Note: the PDK is modified. The flow below ran on IHP SG13G2 with a modified .lib file, in which the cells' delays, pin capacitances and power were randomly rescaled. The results are therefore not those of the original IHP SG13G2. The other PDK files (.lef, .gds, wire RC) are unchanged.

$ cat src/rtl/alu_pkg.sv
// Shared definitions for the shared-ALU front-end: opcodes, FSM encoding, defaults.
package alu_pkg;

    localparam int DEFAULT_NUM_REQ = 4;

    localparam logic [2:0] OP_ADD = 3'b000;
    localparam logic [2:0] OP_SUB = 3'b001;
    localparam logic [2:0] OP_AND = 3'b010;
    localparam logic [2:0] OP_OR  = 3'b011;
    localparam logic [2:0] OP_XOR = 3'b100;
    localparam logic [2:0] OP_NOT = 3'b101;
    localparam logic [2:0] OP_SHL = 3'b110;
    localparam logic [2:0] OP_SHR = 3'b111;

    typedef enum logic [1:0] {
        ST_IDLE = 2'd0,
        ST_EXEC = 2'd1,
        ST_RESP = 2'd2
    } state_t;

endpackage

$ cat src/rtl/alu_4bit.sv
// Combinational 4-bit ALU; carry carries add carry-out, borrow, or the shifted-out bit.
module alu_4bit
    import alu_pkg::*;
(
    input  logic [3:0] a,
    input  logic [3:0] b,
    input  logic [2:0] op,
    output logic [3:0] result,
    output logic       carry,
    output logic       zero
);

    logic [4:0] sum5;
    logic [4:0] diff5;

    assign sum5  = {1'b0, a} + {1'b0, b};
    assign diff5 = {1'b0, a} - {1'b0, b};

    always_comb begin
        result = 4'd0;
        carry  = 1'b0;
        case (op)
            OP_ADD: {carry, result} = sum5;
            OP_SUB: {carry, result} = diff5;
            OP_AND: result = a & b;
            OP_OR:  result = a | b;
            OP_XOR: result = a ^ b;
            OP_NOT: result = ~a;
            OP_SHL: begin result = {a[2:0], 1'b0}; carry = a[3]; end
            OP_SHR: begin result = {1'b0, a[3:1]}; carry = a[0]; end
            default: ;
        endcase
    end

    assign zero = (result == 4'd0);

endmodule

$ cat src/rtl/alu_rr_arbiter.sv
// Round-robin arbiter: combinational one-hot grant searching from the pointer upward,
// pointer advances past the winner only when a grant is taken.
module alu_rr_arbiter #(
    parameter int N    = 4,
    parameter int ID_W = 2
) (
    input  logic            clk,
    input  logic            rst,
    input  logic [N-1:0]    req,
    input  logic            en,
    output logic [N-1:0]    grant,
    output logic [ID_W-1:0] gnt_id,
    output logic            any
);

    logic [ID_W-1:0] ptr;

    always_comb begin
        int              s;
        logic [ID_W-1:0] idx;
        grant  = '0;
        gnt_id = '0;
        any    = 1'b0;
        s      = 0;
        idx    = '0;
        for (int k = 0; k < N; k++) begin
            s = int'(ptr) + k;
            if (s >= N) s = s - N;
            idx = ID_W'(s);
            if (!any && req[idx]) begin
                any        = 1'b1;
                grant[idx] = 1'b1;
                gnt_id     = idx;
            end
        end
    end

    always_ff @(posedge clk or posedge rst) begin
        if (rst) begin
            ptr <= '0;
        end else if (en && any) begin
            ptr <= (int'(gnt_id) == N - 1) ? '0 : gnt_id + 1'b1;
        end
    end

endmodule

$ cat src/rtl/alu_share_ctrl.sv
// Shares one 4-bit ALU among NUM_REQ requesters: round-robin accept, execute, tagged response.
// Optional completed-operation counter enabled by defining ALU_SHARE_STATS_EN.
module alu_share_ctrl
    import alu_pkg::*;
#(
    parameter int NUM_REQ = DEFAULT_NUM_REQ,
    parameter int ID_W    = 2
) (
    input  logic                 clk,
    input  logic                 rst,
    input  logic [NUM_REQ-1:0]   req_valid,
    output logic [NUM_REQ-1:0]   req_ready,
    input  logic [4*NUM_REQ-1:0] req_a,
    input  logic [4*NUM_REQ-1:0] req_b,
    input  logic [3*NUM_REQ-1:0] req_op,
    output logic                 rsp_valid,
    input  logic                 rsp_ready,
    output logic [ID_W-1:0]      rsp_id,
    output logic [3:0]           rsp_result,
    output logic                 rsp_carry,
    output logic                 rsp_zero,
    output logic                 busy,
    output logic [15:0]          op_count
);

    state_t              state;
    logic [NUM_REQ-1:0]  grant;
    logic [ID_W-1:0]     gnt_id;
    logic                any_req;
    logic                idle;

    logic [3:0]          a_p0;
    logic [3:0]          b_p0;
    logic [2:0]          op_p0;
    logic [ID_W-1:0]     id_p0;

    logic [3:0]          alu_result;
    logic                alu_carry;
    logic                alu_zero;

    assign idle = (state == ST_IDLE);

    alu_rr_arbiter #(.N(NUM_REQ), .ID_W(ID_W)) u_arb (
        .clk    (clk),
        .rst    (rst),
        .req    (req_valid),
        .en     (idle),
        .grant  (grant),
        .gnt_id (gnt_id),
        .any    (any_req)
    );

    // Grant is only visible while idle and out of reset, so nothing is offered mid-operation.
    assign req_ready = (idle && !rst) ? grant : '0;

    // Stage p0: latch the granted requester's payload on accept
    always_ff @(posedge clk) begin
        if (idle && any_req) begin
            a_p0  <= req_a[4*gnt_id +: 4];
            b_p0  <= req_b[4*gnt_id +: 4];
            op_p0 <= req_op[3*gnt_id +: 3];
            id_p0 <= gnt_id;
        end
    end

    alu_4bit u_alu (
        .a      (a_p0),
        .b      (b_p0),
        .op     (op_p0),
        .result (alu_result),
        .carry  (alu_carry),
        .zero   (alu_zero)
    );

    // Stage p1: register ALU outputs and hold the response until it is taken
    always_ff @(posedge clk or posedge rst) begin
        if (rst) begin
            state      <= ST_IDLE;
            busy       <= 1'b0;
            rsp_valid  <= 1'b0;
            rsp_id     <= '0;
            rsp_result <= 4'd0;
            rsp_carry  <= 1'b0;
            rsp_zero   <= 1'b0;
        end else begin
            case (state)
                ST_IDLE: begin
                    if (any_req) begin
                        state <= ST_EXEC;
                        busy  <= 1'b1;
                    end
                end
                ST_EXEC: begin
                    rsp_result <= alu_result;
                    rsp_carry  <= alu_carry;
                    rsp_zero   <= alu_zero;
                    rsp_id     <= id_p0;
                    rsp_valid  <= 1'b1;
                    state      <= ST_RESP;
                end
                ST_RESP: begin
                    if (rsp_ready) begin
                        rsp_valid <= 1'b0;
                        busy      <= 1'b0;
                        state     <= ST_IDLE;
                    end
                end
                default: begin
                    state <= ST_IDLE;
                    busy  <= 1'b0;
                end
            endcase
        end
    end

`ifdef ALU_SHARE_STATS_EN
    function automatic logic [15:0] sat_inc(input logic [15:0] v);
        return (v == 16'hFFFF) ? v : v + 16'd1;
    endfunction

    logic [15:0] op_cnt;

    always_ff @(posedge clk or posedge rst) begin
        if (rst) begin
            op_cnt <= 16'd0;
        end else if (rsp_valid && rsp_ready) begin
            op_cnt <= sat_inc(op_cnt);
        end
    end

    assign op_count = op_cnt;
`else
    assign op_count = 16'd0;
`endif

endmodule
$ cat config.mk
export PLATFORM = ihp-sg13g2
export DESIGN_NAME = alu_share_ctrl
export DESIGN_NICKNAME = d
export VERILOG_FILES = /design/src/rtl/alu_pkg.sv /design/src/rtl/alu_4bit.sv /design/src/rtl/alu_rr_arbiter.sv /design/src/rtl/alu_share_ctrl.sv
export SDC_FILE = /design/constraint.sdc
export NUM_CORES = 1
export LEC_CHECK = 0
export BUFFER_PORTS_ARGS = -buffer_cell sg13g2_buf_1
export CAP_MARGIN = 5
export CORE_ASPECT_RATIO = 2
export CORE_UTILIZATION = 50
export DETAILED_ROUTE_END_ITERATION = 8
export LIB_FILES = /design/modified/sg13g2_stdcell_typ_1p20V_25C.lib
export PLACE_DENSITY = 0.77
export REMOVE_ABC_BUFFERS = 1
export SYNTH_ARGS = -nofsm -noshare
export SYNTH_HDL_FRONTEND = slang
export SYNTH_SLANG_ARGS = --single-unit
$ cat constraint.sdc
create_clock -name clk -period 2.8 [get_ports clk]
set_input_delay 0.14 -clock clk [delete_from_list [all_inputs] [get_ports clk]]
set_output_delay 0.14 -clock clk [all_outputs]
set_load 0.01 [all_outputs]
$ cat ihp-sg13g2_excerpts/config.mk
# Some lines of ihp-sg13g2/config.mk
# A value set with ?= is a default, which the design's own settings replace.
export DONT_USE_CELLS += \
sg13g2_lgcp_1 \
sg13g2_sighold \
sg13g2_slgcp_1 \
sg13g2_dfrbp_2
export MIN_ROUTING_LAYER    ?= Metal2
export MAX_ROUTING_LAYER    ?= Metal5
$ cat ihp-sg13g2_excerpts/tech.lef
# Some lines of ihp-sg13g2/lef/sg13g2_tech.lef
LAYER Metal1
  TYPE ROUTING ;
  DIRECTION HORIZONTAL ;
  PITCH 0.42 ;
  WIDTH 0.16 ;
END Metal1
LAYER Metal2
  TYPE ROUTING ;
  DIRECTION VERTICAL ;
  PITCH 0.48 ;
  WIDTH 0.20 ;
END Metal2
LAYER Metal3
  TYPE ROUTING ;
  DIRECTION HORIZONTAL ;
  PITCH 0.42 ;
  WIDTH 0.20 ;
END Metal3
LAYER Metal4
  TYPE ROUTING ;
  DIRECTION VERTICAL ;
  PITCH 0.48 ;
  WIDTH 0.20 ;
END Metal4
LAYER Metal5
  TYPE ROUTING ;
  DIRECTION HORIZONTAL ;
  PITCH 0.42 ;
  WIDTH 0.20 ;
END Metal5
# Some lines of ihp-sg13g2/lef/sg13g2_stdcell.lef
SITE CoreSite
  CLASS CORE ;
  SIZE 0.48 BY 3.78 ;
END CoreSite
$ cat ihp-sg13g2_excerpts/setRC.tcl
# Some lines of ihp-sg13g2/setRC.tcl
# kohm/um and pF/um, for estimates until the routed wires are extracted.
set_layer_rc -layer Metal2 -resistance 2.53519E-03 -capacitance 1.69121E-04
set_layer_rc -layer Metal3 -resistance 1.54329E-03 -capacitance 1.82832E-04
set_layer_rc -layer Metal4 -resistance 6.31424E-04 -capacitance 1.66454E-04
set_layer_rc -layer Metal5 -resistance 6.84051E-04 -capacitance 8.57431E-05
set_wire_rc -signal -resistance 2.07259E-03 -capacitance 1.73072E-04
set_wire_rc -clock -resistance 2.48603E-03 -capacitance 1.44812E-04
$ cat ihp-sg13g2_excerpts/modified/cells.lib
/* modified .lib: these are not the original PDK's values */
/* An excerpt, not the whole library; the values are the modified ones that the flow read. Cells:
   for some kinds of gate, the type with the most instances after synthesis of the first run. It
   also covers part of the worst setup path after layout of the first run. Some of that path's arcs
   have their delay table, with only the index points near the path's slews and loads. Where several
   tables fit an arc's edges, the slowest sets its delay; tables that set no delay on this path are
   left out. The other tables are samples, cut to their first index points. Other cells, attributes
   and tables are omitted. */
/* /design/modified/sg13g2_stdcell_typ_1p20V_25C.lib (modified) */
library (sg13g2_stdcell_typ_1p20V_25C) {
  delay_model : table_lookup;
  capacitive_load_unit (1,pf);
  leakage_power_unit : "1pW";
  time_unit : "1ns";
  voltage_unit : "1V";
  nom_voltage : 1.2;
  power_lut_template (POWER_7x7ds1) {
    variable_1 : input_transition_time;
    variable_2 : total_output_net_capacitance;
  }
  lu_table_template (TIMING_DELAY_7x7ds1) {
    variable_1 : input_net_transition;
    variable_2 : total_output_net_capacitance;
  }
  power_lut_template (passive_POWER_7x1ds1) {
    variable_1 : input_transition_time;
  }
  cell (sg13g2_a21oi_1) {
    area : 9.072;
    cell_leakage_power : 133.938;
    pin (Y) {
      direction : "output";
      function : "!((A1*A2)+B1)";
    }
    pin (A1) {
      direction : "input";
      capacitance : 0.00355643;
    }
    pin (A2) {
      direction : "input";
      capacitance : 0.0035984;
    }
    pin (B1) {
      direction : "input";
      capacitance : 0.00339638;
    }
  }
  cell (sg13g2_a221oi_1) {
    area : 14.5152;
    pin (Y) {
      direction : "output";
      function : "!((A1*A2)+(B1*B2)+C1)";
      timing () {
        related_pin : "A2";
        timing_sense : negative_unate;
        timing_type : combinational;
        when : "(A1 * B1 * !B2 * !C1)";
        cell_rise (TIMING_DELAY_7x7ds1) {
          index_1 ("0.0186, 0.0966");
          index_2 ("0.0234, 0.039, 0.0648");
          values ( \
            "0.359655, 0.514725, 0.770823", \
            "0.395277, 0.550581, 0.807291" \
          );
        }
      }
    }
    pin (A1) {
      direction : "input";
      capacitance : 0.00350053;
    }
    pin (A2) {
      direction : "input";
      capacitance : 0.00354291;
    }
    pin (B1) {
      direction : "input";
      capacitance : 0.00345095;
    }
    pin (B2) {
      direction : "input";
      capacitance : 0.0035643;
    }
    pin (C1) {
      direction : "input";
      capacitance : 0.00336996;
    }
  }
  cell (sg13g2_and3_1) {
    area : 12.7008;
    cell_leakage_power : 126.129;
    pin (X) {
      direction : "output";
      function : "(A*B*C)";
      timing () {
        related_pin : "A";
        timing_sense : positive_unate;
        timing_type : combinational;
        cell_rise (TIMING_DELAY_7x7ds1) {
          index_1 ("0.174, 0.3294");
          index_2 ("0.001, 0.0234");
          values ( \
            "0.189752, 0.291478", \
            "0.233775, 0.338534" \
          );
        }
      }
    }
    pin (A) {
      direction : "input";
      capacitance : 0.00324572;
    }
    pin (B) {
      direction : "input";
      capacitance : 0.00321844;
    }
    pin (C) {
      direction : "input";
      capacitance : 0.00322877;
    }
  }
  cell (sg13g2_buf_1) {
    area : 7.2576;
    cell_leakage_power : 78.3251;
    pin (X) {
      direction : "output";
      function : "A";
      timing () {
        related_pin : "A";
        timing_sense : positive_unate;
        timing_type : combinational;
        cell_rise (TIMING_DELAY_7x7ds1) {
          index_1 ("0.0186, 0.0966, 0.174, 0.3294, 0.6408");
          index_2 ("0.001, 0.0234, 0.039");
          values ( \
            "0.0656052, 0.152216, 0.209736", \
            "0.109526, 0.196981, 0.254595", \
            "0.137, 0.225428, 0.282933", \
            "0.175439, 0.267569, 0.324966", \
            "0.227114, 0.328691, 0.385594" \
          );
        }
      }
    }
    pin (A) {
      direction : "input";
      capacitance : 0.00294241;
    }
  }
  cell (sg13g2_dfrbpq_1) {
    area : 48.9888;
    cell_leakage_power : 484.99;
    pin (Q) {
      direction : "output";
      function : "IQ";
      timing () {
        related_pin : "CLK";
        timing_sense : non_unate;
        timing_type : rising_edge;
        cell_rise (TIMING_DELAY_7x7ds1) {
          index_1 ("0.0186, 0.0966");
          index_2 ("0.001, 0.0234");
          values ( \
            "0.129739, 0.183891", \
            "0.160923, 0.215553" \
          );
        }
      }
    }
    pin (CLK) {
      direction : "input";
      capacitance : 0.00307434;
      internal_power () {
        rise_power (passive_POWER_7x1ds1) {
          index_1 ("0.0186, 0.0966");
          values ( \
            "0.0195528, 0.0188691" \
          );
        }
      }
    }
    pin (D) {
      direction : "input";
      capacitance : 0.00157578;
    }
    pin (RESET_B) {
      direction : "input";
      capacitance : 0.00564619;
    }
    ff (IQ,IQN) {
      clear : "RESET_B'";
      clocked_on : "CLK";
      next_state : "D";
    }
  }
  cell (sg13g2_inv_1) {
    area : 5.4432;
    cell_leakage_power : 61.1131;
    pin (Y) {
      direction : "output";
      function : "!(A)";
      timing () {
        related_pin : "A";
        timing_sense : negative_unate;
        timing_type : combinational;
        cell_rise (TIMING_DELAY_7x7ds1) {
          index_1 ("0.0186, 0.0966");
          index_2 ("0.001, 0.0234");
          values ( \
            "0.020976, 0.0865948", \
            "0.0406301, 0.129927" \
          );
        }
      }
    }
    pin (A) {
      direction : "input";
      capacitance : 0.00349829;
    }
  }
  cell (sg13g2_mux2_1) {
    area : 18.144;
    cell_leakage_power : 199.535;
    pin (X) {
      direction : "output";
      function : "(!S*A0)+(S*A1)";
      timing () {
        related_pin : "A0";
        timing_sense : positive_unate;
        timing_type : combinational;
        cell_rise (TIMING_DELAY_7x7ds1) {
          index_1 ("0.0186, 0.0966");
          index_2 ("0.001, 0.0234, 0.039");
          values ( \
            "0.0699862, 0.132546, 0.171869", \
            "0.101446, 0.1643, 0.203709" \
          );
        }
      }
      internal_power () {
        related_pin : "S";
        rise_power (POWER_7x7ds1) {
          index_1 ("0.0186, 0.0966, 0.174");
          index_2 ("0.001, 0.0234, 0.039");
          values ( \
            "0.0121629, 0.0126729, 0.0127097", \
            "0.0120405, 0.0125246, 0.0126029", \
            "0.0119987, 0.0123879, 0.0124705" \
          );
        }
      }
    }
    pin (A0) {
      direction : "input";
      capacitance : 0.00294738;
    }
    pin (A1) {
      direction : "input";
      capacitance : 0.00305769;
    }
    pin (S) {
      direction : "input";
      capacitance : 0.00535333;
    }
  }
  cell (sg13g2_nand2_1) {
    area : 7.2576;
    cell_leakage_power : 85.3079;
    pin (Y) {
      direction : "output";
      function : "!(A*B)";
      timing () {
        related_pin : "A";
        timing_sense : negative_unate;
        timing_type : combinational;
        cell_rise (TIMING_DELAY_7x7ds1) {
          index_1 ("0.0186, 0.0966, 0.174");
          index_2 ("0.001, 0.0234, 0.039");
          values ( \
            "0.0229452, 0.0877289, 0.131397", \
            "0.0441427, 0.130808, 0.176034", \
            "0.0547211, 0.164941, 0.215568" \
          );
        }
      }
    }
    pin (A) {
      direction : "input";
      capacitance : 0.00303023;
    }
    pin (B) {
      direction : "input";
      capacitance : 0.00312703;
    }
  }
  cell (sg13g2_nor2_1) {
    area : 7.2576;
    cell_leakage_power : 89.5574;
    pin (Y) {
      direction : "output";
      function : "!(A+B)";
      timing () {
        related_pin : "A";
        timing_sense : negative_unate;
        timing_type : combinational;
        cell_rise (TIMING_DELAY_7x7ds1) {
          index_1 ("0.0186, 0.0966");
          index_2 ("0.001, 0.0234, 0.039");
          values ( \
            "0.0381726, 0.157354, 0.239053", \
            "0.0597056, 0.185676, 0.26765" \
          );
        }
      }
    }
    pin (A) {
      direction : "input";
      capacitance : 0.00343597;
    }
    pin (B) {
      direction : "input";
      capacitance : 0.00329854;
    }
  }
  cell (sg13g2_o21ai_1) {
    area : 9.072;
    cell_leakage_power : 97.5128;
    pin (Y) {
      direction : "output";
      function : "!((A1+A2)*B1)";
      timing () {
        related_pin : "A1";
        timing_sense : negative_unate;
        timing_type : combinational;
        cell_fall (TIMING_DELAY_7x7ds1) {
          index_1 ("0.174, 0.3294");
          index_2 ("0.001, 0.0234");
          values ( \
            "0.107863, 0.247558", \
            "0.133764, 0.305459" \
          );
        }
      }
      internal_power () {
        related_pin : "B1";
        rise_power (POWER_7x7ds1) {
          index_1 ("0.0186, 0.0966, 0.174");
          index_2 ("0.001, 0.0234, 0.039");
          values ( \
            "0.00188149, 0.00245205, 0.00244358", \
            "0.0017111, 0.00218983, 0.00223313", \
            "0.00187584, 0.00202912, 0.00218061" \
          );
        }
      }
    }
    pin (A1) {
      direction : "input";
      capacitance : 0.00451788;
    }
    pin (A2) {
      direction : "input";
      capacitance : 0.0044764;
    }
    pin (B1) {
      direction : "input";
      capacitance : 0.0043009;
    }
  }
  cell (sg13g2_or2_1) {
    area : 9.072;
    cell_leakage_power : 81.5754;
    pin (X) {
      direction : "output";
      function : "(A+B)";
      timing () {
        related_pin : "A";
        timing_sense : positive_unate;
        timing_type : combinational;
        cell_rise (TIMING_DELAY_7x7ds1) {
          index_1 ("0.0186, 0.0966");
          index_2 ("0.001, 0.0234, 0.039");
          values ( \
            "0.05073, 0.110107, 0.149197", \
            "0.0841774, 0.144025, 0.183163" \
          );
        }
      }
    }
    pin (A) {
      direction : "input";
      capacitance : 0.00259219;
    }
    pin (B) {
      direction : "input";
      capacitance : 0.00241198;
    }
  }
  cell (sg13g2_tiehi) {
    area : 7.2576;
    cell_leakage_power : 37.1623;
    pin (L_HI) {
      direction : "output";
      function : "1";
    }
  }
  cell (sg13g2_xnor2_1) {
    area : 14.5152;
    cell_leakage_power : 124.651;
    pin (Y) {
      direction : "output";
      function : "!(A^B)";
      timing () {
        related_pin : "A";
        timing_sense : non_unate;
        timing_type : combinational;
        cell_rise (TIMING_DELAY_7x7ds1) {
          index_1 ("0.0186, 0.0966, 0.174");
          index_2 ("0.001, 0.0234");
          values ( \
            "0.0745227, 0.255389", \
            "0.112255, 0.299459", \
            "0.135695, 0.337523" \
          );
        }
      }
    }
    pin (A) {
      direction : "input";
      capacitance : 0.00775807;
    }
    pin (B) {
      direction : "input";
      capacitance : 0.00702187;
    }
  }
}
# results with the modified .lib
# --- Yosys cells after proc, flatten, opt, wreduce, memory -nomap -nowiden ---
# Cells that the tools add are included.
word_totals:
  out_inout_bits: 30
  ff_bits: 27
  inputBits: 51
  elab_cells: 121
classes:
  bitwise: 8
  reduce_logical: 20
  n_shift: 3
  add_sub_neg: 10
  magnitude_cmp: 12
  multipliers: 1
  n_mux: 43
  eq_ne: 12
ops:
  columns: ["op", "count"]
  rows:
  - ["$pmux 4 s8", 1]
  - ["$shiftx 16x5->4", 2]
  - ["$mux 2", 11]
  - ["$mux 4", 5]
  - ["$or 4x4->4", 4]
  - ["$mux 1", 14]
  - ["$eq 3x3->1 const B", 4]
  - ["$lt 2x3->1 const B", 4]
  - ["$shiftx 12x5->3", 1]
  - ["$ge 3x3->1 const B", 3]
  - ["$logic_and 1x1->1", 9]
  - ["$bmux 1 s2", 4]
  - ["$demux 1 s2", 4]
  - ["$ge 2x1->1 const B", 4]
  - ["$sub 2x1->2 const B", 4]
  - ["$add 2x2->3 const B", 2]
  - ["$eq 3x2->1 const B", 2]
  - ["$pmux 2 s3", 1]
  - ["$add 4x4->5", 1]
  - ["$sub 4x4->5", 1]
  - ["$and 4x4->4", 1]
  - ["$eq 2x1->1 const B", 2]
  - ["$logic_not 1->1", 4]
  - ["$logic_not 4->1", 1]
  - ["other kinds (19)", 20]

# --- Logic depth before layout (Yosys ltp) ---
# Gate-level depths: netlist of the first run.
logic_depth:
  word_depth: 16
  depth_mapped: 8
  ltp_nobuf: 6

# --- By module ---
# A second synthesis of the first run with hierarchy kept.
unflattened:
  cells_unflattened: 245
  area_unflattened_um2: 3884.4
modules_own_cells:
  columns: ["module", "cells_per_inst", "seq_area_each_um2", "n_inst", "area_per_inst_um2"]
  rows:
  - ["alu_share_ctrl", 99, 1224.7, 1, 2394.9]
  - ["alu_4bit", 105, 0.0, 1, 1014.2]
  - ["alu_rr_arbiter", 41, 98.0, 1, 475.3]

# --- Worst setup path before layout of the first run ---
# Ideal clock, no wire load.
synth_path:
  path_kind: "register to register"
  start: "register u_arb.ptr[1]"
  end: "register op_p0[1]"
  setup_ps: 101
  path_buffers: 3
  t_required_ps: 2699
  stages_incl_launch_ff: 8
  arrival_ps: 1245
  slack_ps: 1454
  period_less_slack_ps: 1346
  path_cell_list: "dfrbpq_1 -> buf_8 -> o21ai_1 -> a221oi_1 -> buf_8 -> buf_16 -> mux4_1 -> mux2_1"
synth_between:
  elab_chain_len: 16
  word_cells_on_any_way: 40
  cone_classes: "add/sub (7); mul (1); order compare (4); shift (1); mux (20); reduce/logical (7)"
synth_lines:
  columns: ["item", "line_no", "text"]
  rows:
  - ["from (decl)", "alu_rr_arbiter.sv:16", "logic [ID_W-1:0] ptr;"]
  - ["from (signal assigned)", "alu_rr_arbiter.sv:42", "ptr <= (int'(gnt_id) == N - 1) ? '0 : gnt_id + 1'b1;"]
  - ["parallel branches: the longest is 16 deep, another holds $add 2x1->3", null, null]
  - ["to (signal assigned)", "alu_share_ctrl.sv:61", "op_p0 <= req_op[3*gnt_id +: 3];"]
  - ["to (decl)", "alu_share_ctrl.sv:34", "logic [2:0] op_p0;"]
# Several ways; the timed one is not identified. The select of a mux whose other input is x is not followed.
# A chain may end at the register's enable or synchronous reset.

# --- Final worst setup path of the first run ---
layout_path:
  start: "register u_arb.ptr[1]"
  end: "output port req_ready[3]"
layout_between:
  elab_chain_len: 15
  word_cells_on_any_way: 60
  cone_classes: "add/sub (7); order compare (12); mux (28); bitwise (3); reduce/logical (10)"
layout_lines:
  columns: ["item", "line_no", "text"]
  rows:
  - ["parallel branches: the longest is 13 deep, another holds $add 2x1->3", null, null]
  - ["$mux 4 *", "alu_rr_arbiter.sv:30", "if (!any && req[idx]) begin"]
  - ["$mux 4 *", "alu_share_ctrl.sv:54", "assign req_ready = (idle && !rst) ? grant : '0;"]
  - ["to (decl)", "alu_share_ctrl.sv:12", "output logic [NUM_REQ-1:0] req_ready,"]
# Every way passes the cells marked *. The select of a mux whose other input is x is not followed.

# --- The excerpt's cells in the synthesized netlist of the first run ---
synth_cells_by_type:
  columns: ["cell_type", "count", "total_area_um2"]
  rows:
  - ["dfrbpq_1", 27, 1322.7]
  - ["o21ai_1", 21, 190.5]
  - ["buf_1", 21, 152.4]
  - ["mux2_1", 18, 326.6]
  - ["nand2_1", 17, 123.4]
  - ["a21oi_1", 15, 136.1]
  - ["nor2_1", 12, 87.1]
  - ["inv_1", 12, 65.3]
  - ["a221oi_1", 4, 58.1]
  - ["xnor2_1", 4, 58.1]
  - ["and3_1", 4, 50.8]
  - ["or2_1", 4, 36.3]
  - ["tiehi", 1, 7.3]
  - ["other types (20)", 81, 1257.1]
  - ["total", 241, 3871.7]

# --- Worst setup path after layout of the first run, arc by arc ---
# Extracted parasitics: loads include the wires, and delays are computed at the effective capacitance, not at the whole load.
layout_path_start:
  path_kind: "register to output"
  launch_clk_at_ns: 0.2696
layout_arcs:
  columns: ["cell_type", "arc", "edges", "input_wire_delay_ns", "in_slew_ns", "load_cap_pF", "arc_delay_ns"]
  rows:
  - ["dfrbpq_1", "CLK->Q", "rise->rise", 0.0000, 0.0666, 0.0226, 0.2012]
  - ["buf_1", "A->X", "rise->rise", 0.0002, 0.0817, 0.0356, 0.2331]
  - ["o21ai_1", "A1->Y", "rise->fall", 0.0003, 0.1984, 0.0044, 0.1337]
  - ["a221oi_1", "A2->Y", "fall->rise", 0.0000, 0.0776, 0.0338, 0.4902]
  - ["buf_1", "A->X", "rise->rise", 0.0001, 0.5322, 0.0310, 0.3349]
  - ["and3_1", "A->X", "rise->rise", 0.0005, 0.1785, 0.0033, 0.2016]
  - ["buf_1", "A->X", "rise->rise", 0.0000, 0.0531, 0.0126, 0.1302]
layout_path_end:
  arrival_ns: 1.9960
  t_required_ns: 2.6600
  slack_ns: 0.6640

# results with the modified .lib
==> impl_metrics.toml, run 1 <==
[run_status]
status = "completed"

[global_route]
grt_start_max_net_pins = 9
gr-total-overflow = 0
grt_first_pass_wirelength_microns = 12600
antenna_found_initial = 0
grt_use_total = 0.0750
grt_pass1_vias = 1884

[worst_setup_path]
worst_setup_path_start_kind = "flop"
worst-setup-path-type = "flop to output pin"
cp_max_fo = 8
worstPathArrival_ns = 2.00
end_kind = "output pin"
worstPathRequired_ns = 2.66

[drt]
wirelength_microns = 8150
via_count = 1944
via_per_inst = 5.96
firstDrtPassIters = 4
wl_metal4_microns = 568
drc = 0
drtIter0Drc = 124
post_drt_wl_per_cell_microns = 25.0
drtAntennaViolNets = 0
wl_metal2_microns = 4890
wl_metal3_microns = 2690

[power]
power_frac_comb = 0.443
clkPwrFrac = 0.058
swShare = 0.269
ir_drop_v = 0.00605
p_seq_frac = 0.498
p_leak_nw = 144
powerDensity_nw_per_um2 = 693
power_switching_uw = 823
intPower_mw = 2.24

[clock_tree]
hold_buffers = 0
clk_root_buffer_cell = "buf_4"
post-cts-setup-buffers = 0
cts_inserted_buffers = 5
cts_tree = "done"
cts-resized-gates = 0
clk_latency_ns = 0.27
clk_transition_reported_paths_ns = 0.07
clock_sinks = 27
clockBufferDepth = 2
h-tree-depth = 2

[layout]
fin_nets = 378
postLayoutCoreUtil = 0.589
n_fill_cell = 448
area_delta_synth_final_pct = 14.0
final_cell_mix = "82 x buf_1, 27 x dfrbpq_1, 21 x o21ai_1"
mostFrequentLayoutCell = "buf_1"
diodes = 0
drive_gt1_frac = 0.0307

[die]
die_w_microns = 97.2
initial_core_util = 0.517
rows = 32
die_h_microns = 159
well_tap_count = 0
core-area_sq_um = 7490
die_area_sq_um = 15500
io_pins = 81

[timing]
worstMarginPinSlew_ns = 0.532
slew_headroom = 0.788
rsz0062_at_grt = "no"
finalHoldViolations = 0
finalCritPeriodShare = 0.763
period_needed_ns = 2.14
setup-violations-final = 0
fmax_mhz = 468
fin_tns_setup_ns = 0
clock_skew_ns = 0.00334
drv_fanout = 0
maxSlewViolCount = 0
whs_ns = 0.0473

[yosys]
syn-cell-area_sq_um = 3870
yosysWarnings = 1
yosysSeqAreaShare = 0.342
syn_avg_cell_area_sq_um = 16.1
synth_cells = 241
ys_types = 33
synth-seq-cells = 27

[placement]
place.gp.congestion = 0.565
dp_hpwl_microns = 6900
port_buffers = 64

[worst_hold_path]
worstHoldPathType = "input port to flop"

[flow_run]
maxCapViolCount = 0
[power groups by stage]
stage,registers (mW),logic (mW),clock network (mW)
4_1_cts,1.53,1.36,0.181
3_3_place_gp,1.54,1.32,0
3_5_place_dp,1.54,1.35,0
5_1_grt,1.55,1.47,0.195
6_report,1.52,1.36,0.178
2_1_floorplan,1.58,1.01,0
[synth_stat cells, drive strengths merged]
cell type	count	area, sq um
nor4	3	32.7
or2	4	36.3
nor3	7	70.8
mux2	20	367
or3	1	12.7
and2	2	18.1
a22oi	7	75.9
a21o	6	76.2
and4	2	29.0
a21oi	15	136
and3	4	50.8
o21ai	21	191
nand3	5	45.4
tielo	1	7.26
dfrbpq	27	1320
a221oi	4	58.1
tiehi	1	7.26
xnor2	4	58.1
inv	12	65.3
nand2	17	123
nor2	12	87.1
nor2b	9	81.6
buf	31	345
xor2	3	43.5
mux4	11	419
nand3b	1	12.7
nand2b	11	99.8
[kinds of logic after synthesis]
group / share of synthesized area
buffers and inverters: 0.106
other: 0.00375
AO/OA/AOI/OAI: 0.139
multiplexers: 0.203
flip-flops: 0.342
XOR/XNOR: 0.0262
AND/OR/NAND/NOR: 0.181
[state kept, by name, summed over array words and instances, names as in the netlist, 2 cells and up]
register    count
id_p0           2
state           2
rsp_result      4
op_p0           3
u_arb.ptr       2
rsp_id          2
a_p0            4
b_p0            4
[per-layer routing]
layer	share of wire	track usage
Metal2	0.60	0.230
Metal3	0.33	0.0814
Metal4	0.070	0.00741
Metal5	0	0
[worst max-delay path, cell delays in order (launching register included)]
cell and delay, ns:
dfrbpq_1 0.20, buf_1 0.23, o21ai_1 0.13, a221oi_1 0.49, buf_1 0.33, and3_1 0.20, buf_1 0.13
[final cells by class]
type,instances,area (sq um),area share
Tie cell,29,210,0.0477
Timing Repair Buffer,83,610,0.138
Inverter,12,65.3,0.0148
Clock buffer,6,81.6,0.0185
Sequential cell,27,1320,0.300
Multi-Input combinational cell,169,2120,0.481
[worst paths after layout]
check / startpoint / endpoint / slack, ns / depth (start not counted)
max: u_arb.ptr[1] / req_ready[3] / 0.66 / 6
min: rsp_ready / rsp_valid / 0.05 / 2
max reg2reg: u_arb.ptr[1] / op_p0[2] / 0.88 / 6
min reg2reg: rsp_result[1] / rsp_result[1] / 0.27 / 2
max in group asynchronous: rst / rsp_result[0] / 2.10 / 3
min in group asynchronous: rst / state[1] / 0.28 / 2
[stage by stage]
step	worst slack [ns]	cell area (sq um)	total power, mW	std cells
2_1_floorplan	0.432	3720	2.59	237
3_3_place_gp	0.956	4330	2.86	320
3_5_place_dp	0.878	4330	2.89	320
4_1_cts	0.628	4410	3.06	326
5_1_grt	0.513	4410	3.21	326
6_report	0.664	4410	3.06	326
Power figures use the tool's default switching activity.
==> inputs of run 2 (changes only) <==
Settings changed: CORE_UTILIZATION 50 to 48.
Clock period 2.8 ns to 1.9 ns, I/O delays scaled along.
# results with the modified .lib
==> run 2 against run 1 <==
Routed wire length down 0.87%. Clock power up 49%. Critical path depth up 1. Largest cell class unchanged.
==> impl_metrics.toml, run 2 (same netlist as run 1, synthesis figures left out) <==
[run_status]
status = "completed"

[layout]
area_delta_synth_final_pct = 15.6
largest_registers = "a_p0: 4 flops, b_p0: 4 flops, rsp_result: 4 flops"
final_cell_mix = "85 x buf_1, 27 x dfrbpq_1, 21 x o21ai_1"
final_area_sq_um = 4470
postLayoutCoreUtil = 0.570
drive_gt1_frac = 0.0390
mostFrequentLayoutCell = "buf_1"
diodes = 0
fin_nets = 385
n_fill_cell = 455

[clock_tree]
clock_sinks = 27
cts_inserted_buffers = 5
h-tree-depth = 2
clk_root_buffer_cell = "buf_4"
clk_transition_reported_paths_ns = 0.08
clockBufferDepth = 2
clk_latency_ns = 0.28
cts_tree = "done"

[global_route]
grt_pass1_vias = 1904
grt_first_pass_wirelength_microns = 12800
antenna_found_initial = 0
gr-total-overflow = 0
grt_use_total = 0.0738
grt_start_max_net_pins = 9

[die]
core-area_sq_um = 7840
die_w_microns = 98.5
initial_core_util = 0.494
die_h_microns = 162
die_area_sq_um = 16000
io_pins = 81
well_tap_count = 0
rows = 33

[worst_setup_path]
worst-path-buf-inv = 3
crit_family = "buffers and inverters"
worst-setup-path-type = "flop to output pin"
cp_slowest_cell = "buf_1"
worst_setup_path_start_kind = "flop"
end_kind = "output pin"
worstPathArrival_ns = 1.59
worstPathRequired_ns = 1.80
cp_max_fo = 7
path_cells = "buf_1 > nand2_1 > o21ai_1 > a221oi_1 > buf_1 > and3_1 > buf_1"
path_common_cell = "buf_1"
max_stage_delay_ns = 0.26

[power]
powerDensity_nw_per_um2 = 1010
p_seq_frac = 0.505
swShare = 0.270
ir_drop_v = 0.0106
power_frac_comb = 0.436
p_leak_nw = 158
intPower_mw = 3.31
power_switching_mw = 1.23
clkPwrFrac = 0.059

[timing]
worstMarginPinSlew_ns = 0.418
fin_tns_setup_ns = 0
setup-violations-final = 0
finalHoldViolations = 0
clock_skew_ns = 0.0120
period_needed_ns = 1.68
whs_ns = 0.144
fin_ws_ns = 0.217
drv_fanout = 0
maxSlewViolCount = 0
finalCritPeriodShare = 0.886
slew_headroom = 0.833
rsz0062_at_grt = "no"
fmax_mhz = 594

[drt]
via_per_inst = 5.81
drc = 0
drtIter0Drc = 147
via_count = 1934
wirelength_microns = 8080
post_drt_wl_per_cell_microns = 24.3
drtAntennaViolNets = 0
firstDrtPassIters = 4

[flow_run]
maxCapViolCount = 0

[placement]
place_ws_ns = 0.203
dp_hpwl_microns = 6830
place.gp.congestion = 0.580
place_area_sq_um = 4360
port_buffers = 64

[worst_hold_path]
worstHoldPathType = "input port to flop"
==> run 2: cell types whose count changed in the layout (fill, tap and decap cells not counted), sizes merged <==
cell	before	now
buf	89	95
dlygate4sd3	0	1
==> run 2: final timing paths <==
| path | cells past startpoint | slack [ns] | startpoint | end |
|---|---|---|---|---|
| max | 7 | 0.22 | u_arb.ptr[1] | req_ready[3] |
| min | 3 | 0.14 | req_op[3] | op_p0[0] |
| max reg2reg | 8 | 0.23 | u_arb.ptr[1] | a_p0[1] |
| min reg2reg | 2 | 0.27 | rsp_result[2] | rsp_result[2] |
| max in group asynchronous | 3 | 1.42 | rst | rsp_id[0] |
| min in group asynchronous | 2 | 0.16 | rst | rsp_result[2] |
==> run 2: tightest hold or removal path, stage by stage <==
cell and delay (ns):
buf_1 0.06, mux4_1 0.13, mux2_1 0.07
==> run 2: timing repair <==
action | in CTS | in global routing
endpoints found under the hold margin | 1 | 0
setup buffers | 0 | 2
hold buffers | 1 | 0
resized for setup | 0 | 0
endpoints found under the setup margin | 0 | 1
==> run 2: through the flow <==
| step | cells | total power, mW |
|---|---|---|
| after floorplan | 237 | 3.82 |
| after global placement | 324 | 4.24 |
| after detailed placement | 324 | 4.28 |
| after CTS | 331 | 4.54 |
| after global routing | 333 | 4.77 |
| final | 333 | 4.54 |
==> run 2: power by group through the flow <==
stage                     Combinational [mW]  Clock (mW)  Sequential, mW
after floorplan                         1.48           0            2.33
after global placement                  1.92           0            2.31
after detailed placement                1.96           0            2.32
after CTS                               1.97       0.277            2.29
after global routing                    2.15       0.295            2.33
final                                   1.98       0.266            2.29
==> run 2: metal layers <==
layer | wire, microns | GRT usage | vias to the layer above
Metal1 | - | - | 1029
Metal2 | 5050 | 0.227 | 844
Metal3 | 2680 | 0.0826 | 61
Metal4 | 345 | 0.00211 | 0
Metal5 | 0 | 0 | -
==> run 2: final cells by class <==
type / instances / area [sq um] / area share
clock buffer: 6 / 81.6 / 0.0182
inverter: 12 / 65.3 / 0.0146
multi-input combinational: 169 / 2120 / 0.475
sequential: 27 / 1320 / 0.296
tie: 29 / 210 / 0.0470
timing repair buffer: 90 / 670 / 0.150
